**config.mk**
```make
export PLATFORM = ihp-sg13g2
export DESIGN_NAME = uart_frame_parser
export DESIGN_NICKNAME = d
export VERILOG_FILES = /design/src/rtl/uart_frame_parser_pkg.sv /design/src/rtl/uart_frame_parser_timer.sv /design/src/rtl/uart_frame_parser.sv
export SDC_FILE = /design/constraint.sdc
export NUM_CORES = 1
export LEC_CHECK = 0
export BUFFER_PORTS_ARGS = -buffer_cell sg13g2_buf_2
export CAP_MARGIN = 20
export CORE_UTILIZATION = 45
export CTS_CLUSTER_DIAMETER = 150
export DETAILED_ROUTE_END_ITERATION = 12
export GPL_ROUTABILITY_DRIVEN = 0
export PLACE_DENSITY_LB_ADDON = 0.15
export SYNTH_ARGS = -nofsm -noshare
export SYNTH_HDL_FRONTEND = slang
export SYNTH_SLANG_ARGS = --single-unit
```
**constraint.sdc**
```tcl
create_clock -name clk -period 2.25 [get_ports clk]
set_input_delay 0.5625 -clock clk [delete_from_list [all_inputs] [get_ports clk]]
set_output_delay 0.5625 -clock clk [all_outputs]
set_load 0.05 [all_outputs]
```
**src/rtl/uart_frame_parser_pkg.sv**
```systemverilog
// Shared definitions for the UART frame parser: FSM states, frame delimiters,
// command codes and helper functions used to validate LEN and SET_SIZE payloads.
package uart_frame_parser_pkg;

    typedef enum logic [2:0] {
        IDLE    = 3'd0,
        GET_CMD = 3'd1,
        GET_LEN = 3'd2,
        PAYLOAD = 3'd3,
        DISCARD = 3'd4,
        GET_EOF = 3'd5
    } state_t;

    localparam logic [7:0] SOF_BYTE     = 8'hFE;
    localparam logic [7:0] EOF_BYTE     = 8'hEF;

    localparam logic [7:0] CMD_SET_SIZE = 8'h01;
    localparam logic [7:0] CMD_CLEAR    = 8'h02;
    localparam logic [7:0] CMD_MATRIX   = 8'h03;
    localparam logic [7:0] CMD_VECTOR   = 8'h04;
    localparam logic [7:0] CMD_START    = 8'h05;

    localparam logic [3:0] MAX_N        = 4'd8;

    // True for the five command codes the parser understands.
    function automatic logic cmd_known(input logic [7:0] cmd);
        logic known;
        case (cmd)
            CMD_SET_SIZE, CMD_CLEAR, CMD_MATRIX, CMD_VECTOR, CMD_START: known = 1'b1;
            default:                                                   known = 1'b0;
        endcase
        return known;
    endfunction

    // True when LEN is the length this command requires for the stored size N.
    // A MATRIX or VECTOR frame with no size configured is always rejected.
    function automatic logic len_ok(input logic [7:0] cmd, input logic [3:0] n, input logic [7:0] len);
        logic [6:0] nn;
        logic       ok;
        nn = 7'(n) * 7'(n);
        case (cmd)
            CMD_SET_SIZE: ok = (len == 8'd1);
            CMD_CLEAR:    ok = (len == 8'd0);
            CMD_START:    ok = (len == 8'd0);
            CMD_MATRIX:   ok = (n != 4'd0) && (len == {1'b0, nn});
            CMD_VECTOR:   ok = (n != 4'd0) && (len == {4'd0, n});
            default:      ok = 1'b0;
        endcase
        return ok;
    endfunction

    // True for a legal matrix size 1..MAX_N.
    function automatic logic size_ok(input logic [7:0] value);
        return (value != 8'd0) && (value <= {4'd0, MAX_N});
    endfunction

endpackage

```
**src/rtl/uart_frame_parser_timer.sv**
```systemverilog
// Idle-cycle watchdog for an open frame. The count restarts on every kick
// (received byte) and while the parser is idle; expired asserts in the cycle
// that completes TIMEOUT_CYC consecutive idle cycles.
module rx_timeout_timer #(
    parameter int TIMEOUT_CYC = 1_000_000
) (
    input  logic clk,
    input  logic rst,
    input  logic kick,
    input  logic run,
    output logic expired
);

    localparam int             CW    = (TIMEOUT_CYC > 2) ? $clog2(TIMEOUT_CYC) : 1;
    localparam logic [CW-1:0]  LIMIT = CW'(TIMEOUT_CYC - 1);

    logic [CW-1:0] count_r;

    // Idle-cycle counter, saturating at LIMIT until kicked or stopped.
    always_ff @(posedge clk or negedge rst) begin
        if (!rst) begin
            count_r <= '0;
        end else if (kick || !run) begin
            count_r <= '0;
        end else if (count_r != LIMIT) begin
            count_r <= count_r + CW'(1);
        end else begin
            count_r <= count_r;
        end
    end

    assign expired = run && (count_r == LIMIT);

endmodule

```
**src/rtl/uart_frame_parser.sv**
```systemverilog
// Byte-stream frame parser sitting behind a UART receiver. Decodes
// SOF/CMD/LEN/payload/EOF frames, forwards matrix/vector/size bytes with
// one-cycle strobes, and raises a sticky error flag on malformed frames,
// receiver errors or mid-frame stalls.
module uart_frame_parser
    import uart_frame_parser_pkg::*;
#(
    parameter int TIMEOUT_CYC = 1_000_000
) (
    input  logic       clk,
    input  logic       rst,
    input  logic [7:0] rx_data,
    input  logic       rx_valid,
    input  logic       rx_err,
    output logic [7:0] rec_data,
    output logic       size_m_en,
    output logic       enable_mat,
    output logic       enable_vec,
    output logic       enb_assign,
    output logic       clear,
    output logic       start,
    output logic       frame_err,
    output logic       busy
);

    state_t     state_r, state_n;
    logic [7:0] cmd_r, cmd_n;
    logic [3:0] n_r, n_n;
    logic [7:0] len_r, len_n;
    logic [7:0] rec_data_r, rec_n;
    logic       frame_err_r, err_n;
    logic       size_r, size_n;
    logic       mat_r, mat_n;
    logic       vec_r, vec_n;
    logic       clr_r, clr_n;
    logic       sta_r, sta_n;
    logic       enb_r, enb_n;
    logic       busy_r, busy_n;
    logic       expired_s;

    rx_timeout_timer #(.TIMEOUT_CYC(TIMEOUT_CYC)) u_timer (
        .clk     (clk),
        .rst     (rst),
        .kick    (rx_valid),
        .run     (state_r != IDLE),
        .expired (expired_s)
    );

    // State register and all registered outputs.
    always_ff @(posedge clk or negedge rst) begin
        if (!rst) begin
            state_r     <= IDLE;
            cmd_r       <= 8'd0;
            n_r         <= 4'd0;
            len_r       <= 8'd0;
            rec_data_r  <= 8'd0;
            frame_err_r <= 1'b0;
            size_r      <= 1'b0;
            mat_r       <= 1'b0;
            vec_r       <= 1'b0;
            clr_r       <= 1'b0;
            sta_r       <= 1'b0;
            enb_r       <= 1'b0;
            busy_r      <= 1'b0;
        end else begin
            state_r     <= state_n;
            cmd_r       <= cmd_n;
            n_r         <= n_n;
            len_r       <= len_n;
            rec_data_r  <= rec_n;
            frame_err_r <= err_n;
            size_r      <= size_n;
            mat_r       <= mat_n;
            vec_r       <= vec_n;
            clr_r       <= clr_n;
            sta_r       <= sta_n;
            enb_r       <= enb_n;
            busy_r      <= busy_n;
        end
    end

    // Next-state and next-output decode. Receiver error beats a byte, a byte beats timeout.
    always_comb begin
        state_n = state_r;
        cmd_n   = cmd_r;
        n_n     = n_r;
        len_n   = len_r;
        rec_n   = rec_data_r;
        err_n   = frame_err_r;
        size_n  = 1'b0;
        mat_n   = 1'b0;
        vec_n   = 1'b0;
        clr_n   = 1'b0;
        sta_n   = 1'b0;

        if ((state_r != IDLE) && rx_err) begin
            err_n   = 1'b1;
            state_n = IDLE;
        end else if (rx_valid) begin
            case (state_r)
                IDLE: begin
                    if (rx_data == SOF_BYTE) begin
                        state_n = GET_CMD;
                        err_n   = 1'b0;
                    end else begin
                        state_n = IDLE;
                    end
                end
                GET_CMD: begin
                    if (cmd_known(rx_data)) begin
                        cmd_n   = rx_data;
                        state_n = GET_LEN;
                    end else begin
                        err_n   = 1'b1;
                        state_n = IDLE;
                    end
                end
                GET_LEN: begin
                    len_n = rx_data;
                    if (len_ok(cmd_r, n_r, rx_data)) begin
                        state_n = (rx_data == 8'd0) ? GET_EOF : PAYLOAD;
                    end else begin
                        err_n   = 1'b1;
                        state_n = (rx_data == 8'd0) ? GET_EOF : DISCARD;
                    end
                end
                PAYLOAD: begin
                    len_n   = len_r - 8'd1;
                    state_n = (len_r == 8'd1) ? GET_EOF : PAYLOAD;
                    case (cmd_r)
                        CMD_MATRIX: begin
                            rec_n = rx_data;
                            mat_n = 1'b1;
                        end
                        CMD_VECTOR: begin
                            rec_n = rx_data;
                            vec_n = 1'b1;
                        end
                        CMD_SET_SIZE: begin
                            if (size_ok(rx_data)) begin
                                n_n    = rx_data[3:0];
                                rec_n  = rx_data;
                                size_n = 1'b1;
                            end else begin
                                err_n  = 1'b1;
                            end
                        end
                        default: begin
                            rec_n = rec_data_r;
                        end
                    endcase
                end
                DISCARD: begin
                    len_n   = len_r - 8'd1;
                    state_n = (len_r == 8'd1) ? GET_EOF : DISCARD;
                end
                GET_EOF: begin
                    state_n = IDLE;
                    if (rx_data == EOF_BYTE) begin
                        case (cmd_r)
                            CMD_CLEAR: begin
                                clr_n = 1'b1;
                                n_n   = 4'd0;
                            end
                            CMD_START: sta_n = 1'b1;
                            default:   sta_n = 1'b0;
                        endcase
                    end else begin
                        err_n = 1'b1;
                    end
                end
                default: begin
                    state_n = IDLE;
                end
            endcase
        end else if ((state_r != IDLE) && expired_s) begin
            err_n   = 1'b1;
            state_n = IDLE;
        end else begin
            state_n = state_r;
        end

        enb_n  = (state_n == PAYLOAD) && ((cmd_n == CMD_MATRIX) || (cmd_n == CMD_VECTOR));
        busy_n = (state_n != IDLE);
    end

    assign rec_data   = rec_data_r;
    assign size_m_en  = size_r;
    assign enable_mat = mat_r;
    assign enable_vec = vec_r;
    assign enb_assign = enb_r;
    assign clear      = clr_r;
    assign start      = sta_r;
    assign frame_err  = frame_err_r;
    assign busy       = busy_r;

endmodule
```
==> impl_results.html <==
<table>
<tr><th>Metric</th><th>Value</th></tr>
<tr><th colspan="2">Min path</th></tr>
<tr><td>Startpoint of the tightest hold check path</td><td>cmd_r[7]</td></tr>
<tr><td>Depth of the worst hold-timing path</td><td>1</td></tr>
<tr><td>Min-delay worst type</td><td>flop to flop</td></tr>
<tr><td>Endpoint of the worst hold-timing path</td><td>cmd_r[7]</td></tr>
<tr><th colspan="2">Worst setup path</th></tr>
<tr><td>Critical register-to-register path endpoint</td><td>rec_data[6]</td></tr>
<tr><td>Worst setup path class</td><td>flop to flop</td></tr>
<tr><td>Required time at the worst-slack endpoint</td><td>2.46 ns</td></tr>
<tr><td>Category of the worst setup path capture point</td><td>flop</td></tr>
<tr><td>Crit. Startpoint</td><td>cmd_r[6]</td></tr>
<tr><td>Arrival time at the worst endpoint</td><td>1.90 ns</td></tr>
<tr><td>Critical path peak fanout</td><td>8</td></tr>
<tr><td>Worst R2R Path Depth</td><td>5</td></tr>
<tr><td>Reg-to-reg startpoint</td><td>cmd_r[6]</td></tr>
<tr><td>Worst Setup Start Kind</td><td>flop</td></tr>
<tr><td>Minimum setup slack among reg-to-reg paths</td><td>0.56 ns</td></tr>
<tr><th colspan="2">CTS</th></tr>
<tr><td>Post CTS Setup Buffer Count</td><td>0</td></tr>
<tr><td>Worst-Skew Late Latency</td><td>around 0.33 ns</td></tr>
<tr><td>Clock root buffer master</td><td>sg13g2_buf_4</td></tr>
<tr><td>Maximum root-to-sink buffer count</td><td>2</td></tr>
<tr><td>CTS tree</td><td>built</td></tr>
<tr><td>TritonCTS Sinks</td><td>59</td></tr>
<tr><td>H-tree Lvls</td><td>4</td></tr>
<tr><td>Post-CTS resize count</td><td>0</td></tr>
<tr><td>Clock slew at reported path FFs</td><td>0.03 ns</td></tr>
<tr><td>Number of CTS-inserted buffers</td><td>17</td></tr>
<tr><td>Hold-fix buffers, CTS</td><td>0</td></tr>
<tr><th colspan="2">GRT</th></tr>
<tr><td>GRT Total Usage</td><td>6.87%</td></tr>
<tr><td>Most heavily used metal layer in global routing</td><td>Metal2</td></tr>
<tr><td>Via count of the first global-routing pass</td><td>roughly 2,900</td></tr>
<tr><td>Largest net degree at the start of global routing</td><td>17</td></tr>
<tr><td>Metal2 track demand over resource in global routing</td><td>16.3%</td></tr>
<tr><td>Antenna violations before repair</td><td>0</td></tr>
<tr><td>Gr ovfl total</td><td>0</td></tr>
<tr><td>Metal4 layer usage reported by global route</td><td>0%</td></tr>
<tr><td>Global-route wire length before repair</td><td>~18,000 um</td></tr>
<tr><td>Metal3 usage in global routing</td><td>11.7%</td></tr>
<tr><th colspan="2">Pwr</th></tr>
<tr><td>Peak supply drop</td><td>just under 0.006 V</td></tr>
<tr><td>Switching power summed over all nets</td><td>0.572 mW</td></tr>
<tr><td>Cell area power density</td><td>about 420 nW/um2</td></tr>
<tr><td>Int Pwr</td><td>2.25 mW</td></tr>
<tr><td>PnR Total Power</td><td>2.82 mW</td></tr>
<tr><td>Leakage power</td><td>420 nW</td></tr>
<tr><td>Clock power frac</td><td>30.0%</td></tr>
<tr><td>Fraction of power consumed by sequential logic</td><td>57.5%</td></tr>
<tr><td>Share of total power consumed by net switching</td><td>20.3%</td></tr>
<tr><td>Combinational Power Share</td><td>12.6%</td></tr>
<tr><th colspan="2">Timing</th></tr>
<tr><td># setup viols final</td><td>0</td></tr>
<tr><td>Final setup skew</td><td>0.00399 ns</td></tr>
<tr><td>Pins over their fanout limit</td><td>1</td></tr>
<tr><td>Minimum clock period</td><td>approximately 1.7 ns</td></tr>
<tr><td>Final-report hold violation count</td><td>0</td></tr>
<tr><td>Final-report max-slew violation count</td><td>0</td></tr>
<tr><td>Fmax</td><td>591 MHz</td></tr>
<tr><td>Total negative slack</td><td>0 ns</td></tr>
<tr><td>Relative slew margins</td><td>between 80% and 90%</td></tr>
<tr><td>Final worst-path cycle share</td><td>75.2%</td></tr>
<tr><td>Slew at the pin closest to its max-slew limit</td><td>0.360 ns</td></tr>
<tr><td>Worst path setup slack after routing</td><td>0.558 ns</td></tr>
<tr><td>RSZ-0062 raised after global routing</td><td>no</td></tr>
<tr><th colspan="2">Detailed routing</th></tr>
<tr><td>Total routed wirelength</td><td>10,500 um</td></tr>
<tr><td>Routed len/inst</td><td>24.2 um</td></tr>
<tr><td>Pre-antenna DRT Iters</td><td>4</td></tr>
<tr><td>Detail-routed via count per cell</td><td>6.38</td></tr>
<tr><td>Iteration-0 DRC Markers</td><td>150</td></tr>
<tr><td>Post-route DRC violation count</td><td>0</td></tr>
<tr><td>Antenna Violating Nets Remaining</td><td>0</td></tr>
<tr><td>Detailed-route via count</td><td>~2,800</td></tr>
<tr><th colspan="2">Final layout</th></tr>
<tr><td>Final core utilization</td><td>51.6%</td></tr>
<tr><td>Share of final-layout standard cells stronger than drive strength 1</td><td>11.7%</td></tr>
<tr><td>Number of antenna repair diodes</td><td>0</td></tr>
<tr><td>Post-route standard cell area excluding fillers</td><td>roughly 6700 um2</td></tr>
<tr><td>Post-layout net count</td><td>444</td></tr>
<tr><td>Area delta synth-&gt;final</td><td>12.2%</td></tr>
<tr><td>Most common cell after layout, fill and taps aside</td><td>sg13g2_dfrbpq_1</td></tr>
<tr><td>Commonest non-fill, non-tap cells in the layout</td><td>59 x sg13g2_dfrbpq_1, 41 x sg13g2_nor2_1, 30 x sg13g2_inv_1</td></tr>
<tr><th colspan="2">Run status</th></tr>
<tr><td>Run status</td><td>finished, violations left</td></tr>
<tr><td>Violations in the final reports</td><td>max-fanout violations</td></tr>
<tr><th colspan="2">Yosys</th></tr>
<tr><td>Mapped Avg Cell Area</td><td>16.1 um2</td></tr>
<tr><td>Post-synthesis instance area</td><td>6000 um2</td></tr>
<tr><td>Synthesized instance count</td><td>around 370</td></tr>
<tr><td>Part of the Yosys area used for sequential elements</td><td>48.2%</td></tr>
<tr><td>Number of flip-flops and latches in the synthesized netlist</td><td>59</td></tr>
<tr><td>Nets in the synthesized netlist</td><td>~380</td></tr>
<tr><td>Dominant register cell in the synthesized netlist</td><td>sg13g2_dfrbpq_1</td></tr>
<tr><td>Distinct cell type count after synthesis</td><td>32</td></tr>
<tr><td>Count of yosys warnings during synthesis</td><td>1</td></tr>
<tr><th colspan="2">Floorplan</th></tr>
<tr><td>Die width</td><td>150 um</td></tr>
<tr><td>Count of boundary I/O pins</td><td>28</td></tr>
<tr><td>Vertical die dimension</td><td>~150 um</td></tr>
<tr><td>Number of core rows</td><td>30</td></tr>
<tr><td>Tap cell instance count</td><td>0</td></tr>
<tr><td>Core box area</td><td>13,100 um2</td></tr>
<tr><td>Die Footprint</td><td>between 20,000 and 25,000 um2</td></tr>
<tr><td>Initial cell density of the core</td><td>45.9%</td></tr>
<tr><th colspan="2">Place</th></tr>
<tr><td>Placed inst area</td><td>approximately 6300 um2</td></tr>
<tr><td>Sum of net half-perimeters after detailed placement</td><td>8000 um</td></tr>
<tr><td>Buffers added on ports</td><td>27</td></tr>
<tr><td>Worst setup timing slack at the placement stage</td><td>0.302 ns</td></tr>
<tr><th colspan="2">Flow run</th></tr>
<tr><td>Maxcap violations</td><td>0</td></tr>
</table>
-- per-layer routing --
metal / part of all wire (%) / wire, um
Metal2: 51 / 5350
Metal3: 47 / 4970
Metal4: 1.9 / 199
Metal5: 0 / 0
-- cells in the mapped netlist, drive strengths merged, types with 7 or more instances --
cell type,count,area share [%]
nor2b,12,1.8
nor3,17,2.6
mux2,21,6.4
o21ai,20,3.0
a22oi,9,1.6
inv,25,2.3
nor4,16,3.3
xnor2,13,3.1
dfrbpq,59,48
nand2,24,2.9
nand4,7,1.3
and2,16,2.4
nor2,41,5.0
a21oi,22,3.4
buf,14,2.2
nand2b,10,1.5
nand3,18,2.7
-- how the worst max path moves through the flow --
stage,endpoint,slack [ns],cells past startpoint
finish,rec_data[6],0.56,5
floorplan,n_r[3],0.48,7
detailed placement,n_r[1],0.30,7
CTS,rec_data[6],0.56,5
global route,rec_data[6],0.40,5
global placement,n_r[2],0.37,7
-- area by class of cell --
| cell class | instances | area, um2 |
|---|---|---|
| Sequential cell | 59 | 2890 |
| Clock inverter | 5 | 27.2 |
| Clock buffer | 17 | 392 |
| Fill cell | 772 | 6330 |
| Multi-Input combinational cell | 274 | 2840 |
| Inverter | 25 | 136 |
| Timing Repair Buffer | 55 | 450 |
-- state kept, by name, summed over array words and instances (netlist names) --
signal and flops:
busy 1, clear 1, cmd_r 8, enable_mat 1, enable_vec 1, enb_assign 1
frame_err 1, len_r 8, n_r 4, rec_data 8, size_m_en 1, start 1
state_r 3, u_timer.count_r 20
-- metrics by stage --
| stage | hold WS, ns | instances |
|---|---|---|
| 2_1_floorplan | 0.261 | 372 |
| 3_3_place_gp | 0.274 | 413 |
| 3_5_place_dp | 0.275 | 413 |
| 4_1_cts | 0.285 | 435 |
| 5_1_grt | 0.298 | 435 |
| 6_report | 0.281 | 435 |
-- worst max-delay path: stages, from the launching register on --
cell and delay, ns:
sg13g2_dfrbpq_1 0.19, sg13g2_or4_2 0.28, sg13g2_nor4_1 0.33, sg13g2_nand2_1 0.26, sg13g2_a21oi_2 0.29, sg13g2_mux2_1 0.22
-- power groups by stage --
stage / Clock (mW) / Sequential, mW / Combinational [mW]
6_report: 0.845 / 1.62 / 0.354
5_1_grt: 0.915 / 1.63 / 0.398
4_1_cts: 0.865 / 1.62 / 0.354
3_5_place_dp: 0 / 1.63 / 0.353
3_3_place_gp: 0 / 1.63 / 0.350
2_1_floorplan: 0 / 1.63 / 0.255
-- kinds of logic after synthesis --
family,Yosys count,share of synthesized area [%]
buffers and inverters,39,4.51
muxes,21,6.38
DFF,59,48.2
xor gates and xnor gates,19,4.60
and+or+nand+nor,172,25.8
AOI/OAI and AO/OA,62,10.5
(Power assumes the default switching activity.)
